This design was run with a modified .lib file in place of the original IHP SG13G2 PDK's. Gate delays, capacitances and power were changed (see the excerpt below), so these are not the results of the original IHP SG13G2. The PDK's .lef, .gds and wire RC files are unchanged.

`config.mk`:
```
export PLATFORM = ihp-sg13g2
export DESIGN_NAME = vip_pattern_gen_flat
export DESIGN_NICKNAME = d
export VERILOG_FILES = /design/src/rtl/vip_pattern_gen_if.sv /design/src/rtl/vip_pattern_gen.sv /design/src/flat_wrapper.sv
export SDC_FILE = /design/constraint.sdc
export NUM_CORES = 1
export LEC_CHECK = 0
export ABC_AREA = 1
export BUFFER_PORTS_ARGS = -buffer_cell sg13g2_buf_2
export CORE_MARGIN = 20
export CORE_UTILIZATION = 60
export DETAILED_ROUTE_END_ITERATION = 10
export LIB_FILES = /design/modified/sg13g2_stdcell_typ_1p20V_25C.lib
export PLACE_DENSITY = 0.88
export SKIP_LAST_GASP = 1
export SYNTH_ARGS = -nofsm -noshare
export SYNTH_HDL_FRONTEND = slang
export SYNTH_SLANG_ARGS = --single-unit
```
`constraint.sdc`:
```
create_clock -name clock -period 5.7 [get_ports clock]
set_input_delay 1.425 -clock clock [delete_from_list [all_inputs] [get_ports clock]]
set_output_delay 1.425 -clock clock [all_outputs]
set_load 0.01 [all_outputs]
```
`src/rtl/vip_pattern_gen_if.sv`:
```
// FIFO write port between the pattern generator (master) and the pipeline input FIFO (slave).
interface vip_pattern_gen_if #(
    parameter int unsigned DWIDTH = 24
) ();
    logic [DWIDTH-1:0] fifo_data;
    logic              fifo_wrreq;
    logic              fifo_full;

    modport master (output fifo_data, output fifo_wrreq, input fifo_full);
    modport slave  (input fifo_data, input fifo_wrreq, output fifo_full);
endinterface

```
`src/rtl/vip_pattern_gen.sv`:
```
// Raster test-pattern source: ramp, colour bars, checkerboard or solid frames
// written into a downstream FIFO, with runtime geometry and run progress flags.
module vip_pattern_gen #(
    parameter int unsigned DWIDTH   = 24,
    parameter int unsigned WBITS    = 11,
    parameter int unsigned CHK_LOG2 = 3
) (
    input  logic                 clock,
    input  logic                 reset,
    input  logic                 start,
    input  logic [1:0]           mode,
    input  logic [WBITS-1:0]     width,
    input  logic [WBITS-1:0]     height,
    input  logic [WBITS-1:0]     num_frame,
    input  logic [DWIDTH-1:0]    solid_color,
    vip_pattern_gen_if.master    fifo,
    output logic                 busy,
    output logic                 frame_done,
    output logic                 done
);
    localparam int unsigned CW = DWIDTH / 3;

    typedef enum logic {S_IDLE, S_RUN} state_e;

    state_e             state_q, state_d;
    logic [1:0]         mode_q, mode_d;
    logic [WBITS-1:0]   width_q, width_d, height_q, height_d, nframe_q, nframe_d;
    logic [WBITS-1:0]   bw_q, bw_d;
    logic [DWIDTH-1:0]  solid_q, solid_d;
    logic [WBITS-1:0]   x_q, x_d, y_q, y_d, frm_q, frm_d, bar_q, bar_d;
    logic [2:0]         idx_q, idx_d;
    logic [DWIDTH-1:0]  data_q, data_d;
    logic               frame_done_d, done_d;
    logic               wr_c, chk_c;
    logic [WBITS-1:0]   bw_in_c;

    assign wr_c            = (state_q == S_RUN) & ~fifo.fifo_full;
    assign fifo.fifo_wrreq = wr_c;
    assign fifo.fifo_data  = data_q;
    assign busy            = (state_q == S_RUN);
    // Bar width is an eighth of the line, never less than one pixel
    assign bw_in_c = ((width >> 3) == WBITS'(0)) ? WBITS'(1) : (width >> 3);

    always_ff @(posedge clock or posedge reset) begin
        if (reset) begin
            state_q    <= S_IDLE;
            mode_q     <= 2'd0;
            width_q    <= '0;
            height_q   <= '0;
            nframe_q   <= '0;
            bw_q       <= '0;
            solid_q    <= '0;
            x_q        <= '0;
            y_q        <= '0;
            frm_q      <= '0;
            bar_q      <= '0;
            idx_q      <= 3'd0;
            data_q     <= '0;
            frame_done <= 1'b0;
            done       <= 1'b0;
        end else begin
            state_q    <= state_d;
            mode_q     <= mode_d;
            width_q    <= width_d;
            height_q   <= height_d;
            nframe_q   <= nframe_d;
            bw_q       <= bw_d;
            solid_q    <= solid_d;
            x_q        <= x_d;
            y_q        <= y_d;
            frm_q      <= frm_d;
            bar_q      <= bar_d;
            idx_q      <= idx_d;
            data_q     <= data_d;
            frame_done <= frame_done_d;
            done       <= done_d;
        end
    end

    // Run control and raster counters; everything holds unless a pixel is accepted
    always_comb begin
        state_d      = state_q;
        mode_d       = mode_q;
        width_d      = width_q;
        height_d     = height_q;
        nframe_d     = nframe_q;
        bw_d         = bw_q;
        solid_d      = solid_q;
        x_d          = x_q;
        y_d          = y_q;
        frm_d        = frm_q;
        bar_d        = bar_q;
        idx_d        = idx_q;
        frame_done_d = 1'b0;
        done_d       = 1'b0;
        case (state_q)
            S_IDLE: begin
                if (start) begin
                    if ((width == WBITS'(0)) || (height == WBITS'(0)) || (num_frame == WBITS'(0))) begin
                        done_d = 1'b1;
                    end else begin
                        mode_d   = mode;
                        width_d  = width;
                        height_d = height;
                        nframe_d = num_frame;
                        bw_d     = bw_in_c;
                        solid_d  = solid_color;
                        x_d      = '0;
                        y_d      = '0;
                        frm_d    = '0;
                        bar_d    = '0;
                        idx_d    = 3'd0;
                        state_d  = S_RUN;
                    end
                end
            end
            S_RUN: begin
                if (wr_c) begin
                    if (x_q == width_q - WBITS'(1)) begin
                        x_d   = '0;
                        bar_d = '0;
                        idx_d = 3'd0;
                        if (y_q == height_q - WBITS'(1)) begin
                            y_d          = '0;
                            frm_d        = frm_q + WBITS'(1);
                            frame_done_d = 1'b1;
                            if (frm_q == nframe_q - WBITS'(1)) begin
                                done_d  = 1'b1;
                                state_d = S_IDLE;
                            end
                        end else begin
                            y_d = y_q + WBITS'(1);
                        end
                    end else begin
                        x_d = x_q + WBITS'(1);
                        if (bar_q == bw_q - WBITS'(1)) begin
                            bar_d = '0;
                            if (idx_q != 3'd7) begin
                                idx_d = idx_q + 3'd1;
                            end
                        end else begin
                            bar_d = bar_q + WBITS'(1);
                        end
                    end
                end
            end
            default: state_d = S_IDLE;
        endcase
    end

    // Pixel for the next counter position, so fifo_data leaves a register
    always_comb begin
        chk_c  = ~(x_d[CHK_LOG2] ^ y_d[CHK_LOG2] ^ frm_d[0]);
        data_d = solid_d;
        case (mode_d)
            2'd0:    data_d = DWIDTH'({CW'(x_d), CW'(y_d), CW'(frm_d)});
            2'd1:    data_d = DWIDTH'({{CW{~idx_d[1]}}, {CW{~idx_d[2]}}, {CW{~idx_d[0]}}});
            2'd2:    data_d = {DWIDTH{chk_c}};
            default: data_d = solid_d;
        endcase
    end

endmodule

```
`src/flat_wrapper.sv`:
```
// flat-port wrapper written by rule: the top's interface ports become plain ports
module vip_pattern_gen_flat 
#(
    parameter int unsigned DWIDTH   = 24,
    parameter int unsigned WBITS    = 11,
    parameter int unsigned CHK_LOG2 = 3
)
  (clock, reset, start, mode, width, height, num_frame, solid_color, busy, frame_done, done, fifo_fifo_data, fifo_fifo_wrreq, fifo_fifo_full);
  vip_pattern_gen_if #(.DWIDTH(DWIDTH)) fifo_i ();
  input  logic clock;
  input  logic reset;
  input  logic start;
  input  logic [1:0] mode;
  input  logic [WBITS-1:0] width;
  input  logic [WBITS-1:0] height;
  input  logic [WBITS-1:0] num_frame;
  input  logic [DWIDTH-1:0] solid_color;
  output logic busy;
  output logic frame_done;
  output logic done;
  output wire logic [$bits(fifo_i.fifo_data)-1:0] fifo_fifo_data;
  output wire logic [$bits(fifo_i.fifo_wrreq)-1:0] fifo_fifo_wrreq;
  input wire logic [$bits(fifo_i.fifo_full)-1:0] fifo_fifo_full;
  assign fifo_fifo_data = fifo_i.fifo_data;
  assign fifo_fifo_wrreq = fifo_i.fifo_wrreq;
  assign fifo_i.fifo_full = fifo_fifo_full;
  vip_pattern_gen #(.DWIDTH(DWIDTH), .WBITS(WBITS), .CHK_LOG2(CHK_LOG2)) u_core (.clock(clock), .reset(reset), .start(start), .mode(mode), .width(width), .height(height), .num_frame(num_frame), .solid_color(solid_color), .fifo(fifo_i), .busy(busy), .frame_done(frame_done), .done(done));
endmodule
```
`ihp-sg13g2_excerpts/config.mk`:
```
# Some lines of ihp-sg13g2/config.mk
# A value set with ?= is a default, which the design's own settings replace.
export DONT_USE_CELLS += \
sg13g2_lgcp_1 \
sg13g2_sighold \
sg13g2_slgcp_1 \
sg13g2_dfrbp_2
export IO_PLACER_V ?= Metal2
export IO_PLACER_H ?= Metal3
export MIN_ROUTING_LAYER    ?= Metal2
export MAX_ROUTING_LAYER    ?= Metal5
```
`ihp-sg13g2_excerpts/tech.lef`:
```
# Some lines of ihp-sg13g2/lef/sg13g2_tech.lef
LAYER Metal1
  TYPE ROUTING ;
  DIRECTION HORIZONTAL ;
  PITCH 0.42 ;
  WIDTH 0.16 ;
END Metal1
LAYER Metal2
  TYPE ROUTING ;
  DIRECTION VERTICAL ;
  PITCH 0.48 ;
  WIDTH 0.20 ;
END Metal2
LAYER Metal3
  TYPE ROUTING ;
  DIRECTION HORIZONTAL ;
  PITCH 0.42 ;
  WIDTH 0.20 ;
END Metal3
LAYER Metal4
  TYPE ROUTING ;
  DIRECTION VERTICAL ;
  PITCH 0.48 ;
  WIDTH 0.20 ;
END Metal4
LAYER Metal5
  TYPE ROUTING ;
  DIRECTION HORIZONTAL ;
  PITCH 0.42 ;
  WIDTH 0.20 ;
END Metal5
# Some lines of ihp-sg13g2/lef/sg13g2_stdcell.lef
SITE CoreSite
  CLASS CORE ;
  SIZE 0.48 BY 3.78 ;
END CoreSite
```
`ihp-sg13g2_excerpts/setRC.tcl`:
```
# Some lines of ihp-sg13g2/setRC.tcl
# kohm/um and pF/um, for estimates until the routed wires are extracted.
set_layer_rc -layer Metal2 -resistance 2.53519E-03 -capacitance 1.69121E-04
set_layer_rc -layer Metal3 -resistance 1.54329E-03 -capacitance 1.82832E-04
set_layer_rc -layer Metal4 -resistance 6.31424E-04 -capacitance 1.66454E-04
set_layer_rc -layer Metal5 -resistance 6.84051E-04 -capacitance 8.57431E-05
set_wire_rc -signal -resistance 2.07259E-03 -capacitance 1.73072E-04
set_wire_rc -clock -resistance 2.48603E-03 -capacitance 1.44812E-04
```
`ihp-sg13g2_excerpts/modified/cells.lib`:
```
/* modified .lib: these are not the original PDK's values */
/* An excerpt, not the whole library; the values are the modified ones that the flow read. It holds,
   for a selection of cell families, the type with the most instances after synthesis. Some cells of
   the worst setup path after layout are included. Some of that path's arcs have their delay table,
   with only the index points near the path's slews and loads. Further tables are examples, with
   their first few index points only. Other cells, attributes and tables are omitted. */
/* /design/modified/sg13g2_stdcell_typ_1p20V_25C.lib (modified) */
library (sg13g2_stdcell_typ_1p20V_25C) {
  delay_model : table_lookup;
  capacitive_load_unit (1,pf);
  leakage_power_unit : "1pW";
  time_unit : "1ns";
  voltage_unit : "1V";
  input_threshold_pct_fall : 50;
  input_threshold_pct_rise : 50;
  nom_voltage : 1.2;
  output_threshold_pct_fall : 50;
  output_threshold_pct_rise : 50;
  slew_lower_threshold_pct_fall : 20;
  slew_lower_threshold_pct_rise : 20;
  slew_upper_threshold_pct_fall : 80;
  slew_upper_threshold_pct_rise : 80;
  power_lut_template (POWER_7x7ds1) {
    variable_1 : input_transition_time;
    variable_2 : total_output_net_capacitance;
  }
  lu_table_template (TIMING_DELAY_7x7ds1) {
    variable_1 : input_net_transition;
    variable_2 : total_output_net_capacitance;
  }
  power_lut_template (passive_POWER_7x1ds1) {
    variable_1 : input_transition_time;
  }
  cell (sg13g2_a21o_1) {
    area : 12.7008;
    cell_leakage_power : 140.883;
    pin (X) {
      direction : "output";
      function : "((A1*A2)+B1)";
      max_capacitance : 0.3;
    }
    pin (A1) {
      direction : "input";
      capacitance : 0.00279911;
    }
    pin (A2) {
      direction : "input";
      capacitance : 0.00289156;
    }
    pin (B1) {
      direction : "input";
      capacitance : 0.00271058;
    }
  }
  cell (sg13g2_a21oi_1) {
    area : 9.072;
    pin (Y) {
      direction : "output";
      function : "!((A1*A2)+B1)";
      max_capacitance : 0.3;
      timing () {
        related_pin : "A1";
        timing_sense : negative_unate;
        timing_type : combinational;
        cell_fall (TIMING_DELAY_7x7ds1) {
          index_1 ("0.174, 0.3294, 0.6408");
          index_2 ("0.001, 0.0234");
          values ( \
            "0.0920783, 0.22603", \
            "0.118853, 0.288057", \
            "0.156225, 0.380603" \
          );
        }
      }
    }
    pin (A1) {
      direction : "input";
      capacitance : 0.00310434;
    }
    pin (A2) {
      direction : "input";
      capacitance : 0.00314097;
    }
    pin (B1) {
      direction : "input";
      capacitance : 0.00296464;
    }
  }
  cell (sg13g2_and2_1) {
    area : 9.072;
    cell_leakage_power : 104.584;
    pin (X) {
      direction : "output";
      function : "(A*B)";
      max_capacitance : 0.3;
      timing () {
        related_pin : "A";
        timing_sense : positive_unate;
        timing_type : combinational;
        cell_rise (TIMING_DELAY_7x7ds1) {
          index_1 ("0.0186, 0.0966");
          index_2 ("0.001, 0.0234");
          values ( \
            "0.0895016, 0.182361", \
            "0.132958, 0.227131" \
          );
        }
      }
    }
    pin (A) {
      direction : "input";
      capacitance : 0.00274596;
    }
    pin (B) {
      direction : "input";
      capacitance : 0.00273901;
    }
  }
  cell (sg13g2_buf_1) {
    area : 7.2576;
    cell_leakage_power : 118.039;
    pin (X) {
      direction : "output";
      function : "A";
      max_capacitance : 0.3;
    }
    pin (A) {
      direction : "input";
      capacitance : 0.00185598;
    }
  }
  cell (sg13g2_buf_2) {
    area : 9.072;
    pin (X) {
      direction : "output";
      function : "A";
      max_capacitance : 0.6;
      timing () {
        related_pin : "A";
        timing_sense : positive_unate;
        timing_type : combinational;
        cell_fall (TIMING_DELAY_7x7ds1) {
          index_1 ("0.0186, 0.0966");
          index_2 ("0.001, 0.0468");
          values ( \
            "0.0732572, 0.147082", \
            "0.116794, 0.192179" \
          );
        }
      }
    }
    pin (A) {
      direction : "input";
      capacitance : 0.00214779;
    }
  }
  cell (sg13g2_dfrbpq_1) {
    area : 48.9888;
    cell_leakage_power : 551.357;
    pin (Q) {
      direction : "output";
      function : "IQ";
      max_capacitance : 0.3;
      timing () {
        related_pin : "CLK";
        timing_sense : non_unate;
        timing_type : rising_edge;
        cell_rise (TIMING_DELAY_7x7ds1) {
          index_1 ("0.0186, 0.0966, 0.174");
          index_2 ("0.001, 0.0234, 0.039");
          values ( \
            "0.121923, 0.172814, 0.2066", \
            "0.151229, 0.202568, 0.236445", \
            "0.171251, 0.222495, 0.256363" \
          );
        }
      }
    }
    pin (CLK) {
      direction : "input";
      capacitance : 0.00288047;
      internal_power () {
        rise_power (passive_POWER_7x1ds1) {
          index_1 ("0.0186, 0.0966");
          values ( \
            "0.0163493, 0.0157775" \
          );
        }
      }
    }
    pin (D) {
      direction : "input";
      capacitance : 0.0014764;
    }
    pin (RESET_B) {
      direction : "input";
      capacitance : 0.00529013;
    }
    ff (IQ,IQN) {
      clear : "RESET_B'";
      clocked_on : "CLK";
      next_state : "D";
    }
  }
  cell (sg13g2_inv_1) {
    area : 5.4432;
    cell_leakage_power : 57.9629;
    pin (Y) {
      direction : "output";
      function : "!(A)";
      max_capacitance : 0.3;
      timing () {
        related_pin : "A";
        timing_sense : negative_unate;
        timing_type : combinational;
        cell_fall (TIMING_DELAY_7x7ds1) {
          index_1 ("0.0186, 0.0966, 0.174");
          index_2 ("0.001, 0.0234");
          values ( \
            "0.020878, 0.0757556", \
            "0.0416684, 0.123743", \
            "0.0529271, 0.15949" \
          );
        }
      }
    }
    pin (A) {
      direction : "input";
      capacitance : 0.00206456;
    }
  }
  cell (sg13g2_mux2_1) {
    area : 18.144;
    cell_leakage_power : 293.143;
    pin (X) {
      direction : "output";
      function : "(!S*A0)+(S*A1)";
      max_capacitance : 0.3;
      timing () {
        related_pin : "A0";
        timing_sense : positive_unate;
        timing_type : combinational;
        cell_rise (TIMING_DELAY_7x7ds1) {
          index_1 ("0.0186, 0.0966");
          index_2 ("0.001, 0.0234");
          values ( \
            "0.0894269, 0.169364", \
            "0.129626, 0.209939" \
          );
        }
      }
    }
    pin (A0) {
      direction : "input";
      capacitance : 0.00247469;
    }
    pin (A1) {
      direction : "input";
      capacitance : 0.0025673;
    }
    pin (S) {
      direction : "input";
      capacitance : 0.00449478;
    }
  }
  cell (sg13g2_nand2_1) {
    area : 7.2576;
    cell_leakage_power : 69.0588;
    pin (Y) {
      direction : "output";
      function : "!(A*B)";
      max_capacitance : 0.3;
      timing () {
        related_pin : "A";
        timing_sense : negative_unate;
        timing_type : combinational;
        cell_rise (TIMING_DELAY_7x7ds1) {
          index_1 ("0.0186, 0.0966, 0.174");
          index_2 ("0.001, 0.0234, 0.039");
          values ( \
            "0.0231724, 0.0885975, 0.132698", \
            "0.0445797, 0.132103, 0.177777", \
            "0.0552629, 0.166574, 0.217703" \
          );
        }
      }
      internal_power () {
        related_pin : "B";
        rise_power (POWER_7x7ds1) {
          index_1 ("0.0186, 0.0966");
          index_2 ("0.001, 0.0234");
          values ( \
            "0.00262787, 0.00282663", \
            "0.00242235, 0.00264324" \
          );
        }
      }
    }
    pin (A) {
      direction : "input";
      capacitance : 0.00213559;
    }
    pin (B) {
      direction : "input";
      capacitance : 0.00220381;
    }
  }
  cell (sg13g2_nor2_1) {
    area : 7.2576;
    cell_leakage_power : 56.388;
    pin (Y) {
      direction : "output";
      function : "!(A+B)";
      max_capacitance : 0.3;
      timing () {
        related_pin : "B";
        timing_sense : negative_unate;
        timing_type : combinational;
        cell_fall (TIMING_DELAY_7x7ds1) {
          index_1 ("0.0186, 0.0966");
          index_2 ("0.0234, 0.039");
          values ( \
            "0.0855391, 0.125525", \
            "0.138946, 0.182342" \
          );
        }
      }
    }
    pin (A) {
      direction : "input";
      capacitance : 0.00264539;
    }
    pin (B) {
      direction : "input";
      capacitance : 0.00253958;
    }
  }
  cell (sg13g2_nor3_1) {
    area : 9.072;
    pin (Y) {
      direction : "output";
      function : "!(A+B+C)";
      max_capacitance : 0.3;
      timing () {
        related_pin : "A";
        timing_sense : negative_unate;
        timing_type : combinational;
        cell_rise (TIMING_DELAY_7x7ds1) {
          index_1 ("0.0186, 0.0966");
          index_2 ("0.001, 0.0234, 0.039");
          values ( \
            "0.0890493, 0.319698, 0.478085", \
            "0.118714, 0.351461, 0.510344" \
          );
        }
      }
    }
    pin (A) {
      direction : "input";
      capacitance : 0.00261955;
    }
    pin (B) {
      direction : "input";
      capacitance : 0.00262937;
    }
    pin (C) {
      direction : "input";
      capacitance : 0.00252192;
    }
  }
  cell (sg13g2_o21ai_1) {
    area : 9.072;
    cell_leakage_power : 83.5824;
    pin (Y) {
      direction : "output";
      function : "!((A1+A2)*B1)";
      max_capacitance : 0.3;
      timing () {
        related_pin : "A1";
        timing_sense : negative_unate;
        timing_type : combinational;
        cell_rise (TIMING_DELAY_7x7ds1) {
          index_1 ("0.0186, 0.0966, 0.174");
          index_2 ("0.001, 0.0234, 0.039");
          values ( \
            "0.0962518, 0.322023, 0.476617", \
            "0.137302, 0.368686, 0.523688", \
            "0.163993, 0.408622, 0.564191" \
          );
        }
      }
    }
    pin (A1) {
      direction : "input";
      capacitance : 0.00323669;
    }
    pin (A2) {
      direction : "input";
      capacitance : 0.00320698;
    }
    pin (B1) {
      direction : "input";
      capacitance : 0.00308124;
    }
  }
  cell (sg13g2_xnor2_1) {
    area : 14.5152;
    cell_leakage_power : 216.191;
    pin (Y) {
      direction : "output";
      function : "!(A^B)";
      max_capacitance : 0.3;
      timing () {
        related_pin : "B";
        timing_sense : non_unate;
        timing_type : combinational;
        cell_rise (TIMING_DELAY_7x7ds1) {
          index_1 ("0.0186, 0.0966, 0.174");
          index_2 ("0.001, 0.0234, 0.039");
          values ( \
            "0.0419546, 0.160387, 0.240507", \
            "0.0671408, 0.192438, 0.272817", \
            "0.0829365, 0.222942, 0.304183" \
          );
        }
      }
      internal_power () {
        related_pin : "B";
        rise_power (POWER_7x7ds1) {
          index_1 ("0.0186, 0.0966, 0.174");
          index_2 ("0.001, 0.0234");
          values ( \
            "0.00835239, 0.00831768", \
            "0.00799834, 0.00816388", \
            "0.0080042, 0.00817851" \
          );
        }
      }
    }
    pin (A) {
      direction : "input";
      capacitance : 0.0053407;
    }
    pin (B) {
      direction : "input";
      capacitance : 0.00483389;
    }
  }
}
```
(results with the modified .lib)
* The excerpt's cells in the synthesized netlist *
instances and area
  cell              count  area of all instances (um^2)
  nand2_1           208    1,509.6
  dfrbpq_1          134    6,564.5
  inv_1             124    675.0
  xnor2_1           59     856.4
  o21ai_1           51     462.7
  nor2_1            46     333.8
  mux2_1            34     616.9
  buf_1             29     210.5
  a21o_1            17     215.9
  nor3_1            16     145.2
  and2_1            11     99.8
  a21oi_1           10     90.7
  buf_2             2      18.1
  other types (18)  146    1,505.8
  all cells         887    13,304.9

* Cell delays on the worst setup path of the routed design *
With extracted wires. A load is pins plus wire; the timer also models wire resistance, so a delay can differ from the table's value at that load.

launch
  path kind = in2reg
  arrival at the input port = 1.4250 ns

arcs
  cell     pins     edges         wire delay to the input (ns)  input transition (ns)  load capacitance (pF)  arc delay (ns)
  buf_2    A -> X   fall -> fall  0.0000                        0.0001                 0.0063                 0.0714
  nor3_1   A -> Y   fall -> rise  0.0000                        0.0268                 0.0096                 0.1810
  nand2_1  A -> Y   rise -> fall  0.0002                        0.1772                 0.0028                 0.0784
  nor3_1   C -> Y   fall -> rise  0.0000                        0.0566                 0.0150                 0.2254
  a21oi_1  A1 -> Y  rise -> fall  0.0003                        0.2544                 0.0084                 0.1565
  nand2_1  A -> Y   fall -> rise  0.0002                        0.1098                 0.0114                 0.0890
  nor2_1   B -> Y   rise -> fall  0.0001                        0.0716                 0.0361                 0.1558
  buf_1    A -> X   fall -> fall  0.0002                        0.1398                 0.0426                 0.2360
  inv_1    A -> Y   fall -> rise  0.0010                        0.1647                 0.0128                 0.1110
  buf_1    A -> X   rise -> rise  0.0002                        0.0903                 0.0437                 0.2431
  nand2_1  A -> Y   rise -> fall  0.0001                        0.2196                 0.0054                 0.1019
  nand2_1  B -> Y   fall -> rise  0.0000                        0.0753                 0.0030                 0.0530
  nand2_1  A -> Y   rise -> fall  0.0000                        0.0405                 0.0200                 0.1231
  xnor2_1  B -> Y   fall -> rise  0.0004                        0.1268                 0.0057                 0.1009
  inv_1    A -> Y   rise -> fall  0.0000                        0.0807                 0.0027                 0.0433
  nand2_1  B -> Y   fall -> rise  0.0000                        0.0279                 0.0030                 0.0363
  nand3_1  B -> Y   rise -> fall  0.0000                        0.0303                 0.0295                 0.2342
  buf_1    A -> X   fall -> fall  0.0003                        0.2623                 0.0257                 0.2235
  nand2_1  A -> Y   fall -> rise  0.0003                        0.1059                 0.0058                 0.0652
  inv_2    A -> Y   rise -> fall  0.0001                        0.0621                 0.0197                 0.0581
  nand2_1  A -> Y   fall -> rise  0.0002                        0.0451                 0.0044                 0.0416

at the end point
  arrival = 4.0575 ns
  required time = 6.0174 ns
  path slack = 1.9599 ns

(results with the modified .lib)
==> flow_metrics.py <==
metrics = {
    "final_layout": {
        "layout_common_cells": "nand2_1, dfrbpq_1, inv_1, buf_2, nand3_1",
        "nets": 1102,
        "register_area_sq_um": 6560,
        "fin_cells": 1043,
        "diodes": 0,
        "final_common_cell": "nand2_1",
        "layout-drive-gt1-share_pct": 15.4,
        "final_area_sq_um": 15800,
        "multiInputGateArea_sq_um": 5740,
        "area_delta_synth_final_pct": 18.4,
        "n_fill_cell": 911,
    },
    "logic_synthesis": {
        "synth_area_per_cell_sq_um": 15.0,
        "syn_nets": 950,
        "syn_inst": 887,
        "netlist_area_sq_um": 13300,
        "yosysWarnings": 1,
        "synth_area_leaders": "dfrbpq_1, nand2_1, xnor2_1, inv_1, mux2_1",
        "synth.distinct_cells": 31,
        "ys_seq_area_share_pct": 49.3,
        "yosys_register_bits": 134,
        "yosysTopAreaCell": "dfrbpq_1",
        "synth_top_area_share_pct": 49.3,
    },
    "drt": {
        "totalWireLength_mm": 25.3,
        "vias_per_cell": 5.93,
        "dr_total_vias": 6181,
        "drtIter0Drc": 385,
        "avgRoutedWirePerCell_um": 24.3,
        "firstDrtPassIters": 5,
        "ant_nets": 0,
        "drcViolationCount": 0,
    },
    "global_route": {
        "track_usage_pct": 9.48,
        "metal3_usage_pct": 13.6,
        "grt-busiest-layer": "Metal2",
        "use_metal2_pct": 25.4,
        "overflow": 0,
        "grt_max_degree": 17,
        "grt_pass1_vias": 6066,
        "antenna_found_initial": 0,
        "grt_util_metal4_pct": 0.298,
        "grt_pass1_wl_mm": 39.9,
    },
    "cts": {
        "clkLatencyLatePin_ps": 410,
        "cts_buffers": 49,
        "cts_resized": 0,
        "cts_root_buffer": "buf_8",
        "hold_buffers": 0,
        "cts_tree": "built",
        "cts_max_level": 5,
        "cts_setup_buffers": 0,
        "cts_max_path_buffers": 3,
        "clkSlewWorstSetupHoldPaths_ps": 30,
        "cts_sinks": 134,
    },
    "run_status": {
        "violations": "fanout limit",
        "outcome": "finished with violations",
    },
    "timing": {
        "grt_setup_unrepaired": "no",
        "worst_pin_slew_ps": 489,
        "fin_skew_ps": 7.35,
        "slew_headroom_pct": 80.5,
        "setup_viol": 0,
        "finalCritPeriodShare_pct": 65.6,
        "setup-tns-final_ps": 0,
        "slew_violations": 0,
        "post-route-min-period_ps": 3740,
        "fmax_mhz": 267,
        "drv_fanout": 1,
        "hold_viol": 0,
    },
    "power": {
        "p_seq_share_pct": 50.8,
        "internal_power_mw": 3.62,
        "max-vdd-ir-drop_mv": 6.43,
        "powerDensity_nw_per_um2": 263,
        "sw_frac_of_total_pct": 12.6,
        "power_switching_mw": 0.520,
        "leakage_nw": 455,
        "pwr-share-clk_pct": 41.6,
        "combPwrFrac_pct": 7.6,
    },
    "floorplanning": {
        "initial_core_util_pct": 62.5,
        "tap_cells": 0,
        "fp.dieH_um": 189,
        "io-pin-count": 91,
        "rows": 38,
        "die-area_sq_um": 35700,
        "die_w_um": 189,
        "core_area_sq_um": 21300,
    },
    "worst_setup_path": {
        "timing.critical_path.arrival_ps": 4060,
        "cp_max_fo": 8,
        "cp-end-kind": "flip-flop",
        "startpoint": "width[8]",
        "critPathLaunchType": "input port",
        "crit_type": "input port to flip-flop",
        "reg2reg_from": "u_core.width_q[1]$_DFFE_PP0P_",
        "worstPathRequired_ps": 6020,
    },
    "run": {
        "maxCapViolations": 0,
    },
    "place": {
        "postPlaceCellArea_sq_um": 14200,
        "dp.cells": 988,
        "portBuffers": 90,
        "dp_hpwl_mm": 18.6,
        "place.gp.congestion": 0.531,
    },
    "worst_hold_path": {
        "hold_path.class": "flip-flop to flip-flop",
        "min_from": "u_core.idx_q[0]$_DFF_PP0_",
    },
}
flip-flops by register name, summed over array words and instances, names as in the netlist:
name / cells
u_core.fifo.fifo_data: 24
u_core.solid_q: 24
u_core.bar_q: 11
u_core.frm_q: 11
u_core.height_q: 11
u_core.nframe_q: 11
u_core.x_q: 11
u_core.y_q: 11
u_core.bw_q: 7
u_core.width_q: 5
u_core.idx_q: 3
u_core.mode_q: 2
u_core.busy: 1
u_core.done: 1
u_core.frame_done: 1
area by class of cell:
| type | count | share of cell area, % |
|---|---|---|
| sequential | 134 | 41.7 |
| multi-input combinational | 591 | 36.5 |
| timing repair buffer | 136 | 7.30 |
| clock buffer | 55 | 10.1 |
| inverter | 127 | 4.45 |
path summary, 6_finish.rpt:
path,cells after the start,slack (ps),end
min in group asynchronous,3,1490,u_core.solid_q[10]$_DFF_PP0_
min,2,260,u_core.idx_q[0]$_DFF_PP0_
max in group asynchronous,6,3200,u_core.height_q[3]$_DFFE_PP0P_
max,21,1960,u_core.fifo.fifo_data[6]$_DFF_PP0_
max reg2reg,17,2580,u_core.fifo.fifo_data[6]$_DFF_PP0_
min reg2reg,2,260,u_core.idx_q[0]$_DFF_PP0_
synth_stat cells (all sizes together):
| cell type | count |
|---|---|
| mux2 | 34 |
| dfrbpq | 134 |
| nand3 | 62 |
| nor3 | 17 |
| and2 | 11 |
| a21oi | 10 |
| nand2 | 211 |
| a221oi | 1 |
| nor4 | 6 |
| nand3b | 9 |
| inv | 127 |
| nand2b | 15 |
| nor2b | 10 |
| nor2 | 54 |
| xnor2 | 59 |
| buf | 35 |
| nand4 | 11 |
| xor2 | 6 |
| o21ai | 51 |
| and3 | 4 |
| a21o | 17 |
| a22oi | 3 |
stage by stage:
| stage | power [mW] | hold WS (ps) | worst slack [ps] | utilization, % |
|---|---|---|---|---|
| 6_report | 4.14 | 258 | 1960 | 73.9 |
| 5_1_grt | 4.23 | 280 | 1570 | 73.9 |
| 4_1_cts | 4.14 | 261 | 1950 | 73.9 |
| 3_5_place_dp | 2.42 | 250 | 1540 | 66.5 |
| 3_3_place_gp | 2.42 | 235 | 1620 | 66.5 |
| 2_1_floorplan | 2.33 | 220 | 1710 | - |
critical path, stage by stage:
cell     delay [ps]
buf_2            70
nor3_1          180
nand2_1          80
nor3_1          230
a21oi_1         160
nand2_1          90
nor2_1          160
buf_1           240
inv_1           110
buf_1           240
nand2_1         100
nand2_1          50
nand2_1         120
xnor2_1         100
inv_1            40
nand2_1          40
nand3_1         230
buf_1           220
nand2_1          70
inv_2            60
nand2_1          40
power by group through the flow:
| stage | sequential [mW] | combinational [mW] | clock, mW |
|---|---|---|---|
| floorplan | 2.12 | 0.206 | 0 |
| global placement | 2.12 | 0.301 | 0 |
| detailed placement | 2.12 | 0.306 | 0 |
| CTS | 2.10 | 0.315 | 1.72 |
| global route | 2.11 | 0.346 | 1.77 |
| finish | 2.10 | 0.314 | 1.72 |
cells by family after synthesis:
family / synth area share, %
AOI/OAI and AO/OA: 6.14
xor gates and xnor gates: 7.09
buffers and inverters: 7.49
DFF: 49.3
muxes: 4.64
and+or+nand+nor: 25.3
metal layers:
layer	vias up	routed length [um]
Metal2	2767	14200
Metal4	0	1030
Metal1	3220	-
Metal3	194	10100
Metal5	-	0
Note: power is estimated with default switching activity, not from simulation.
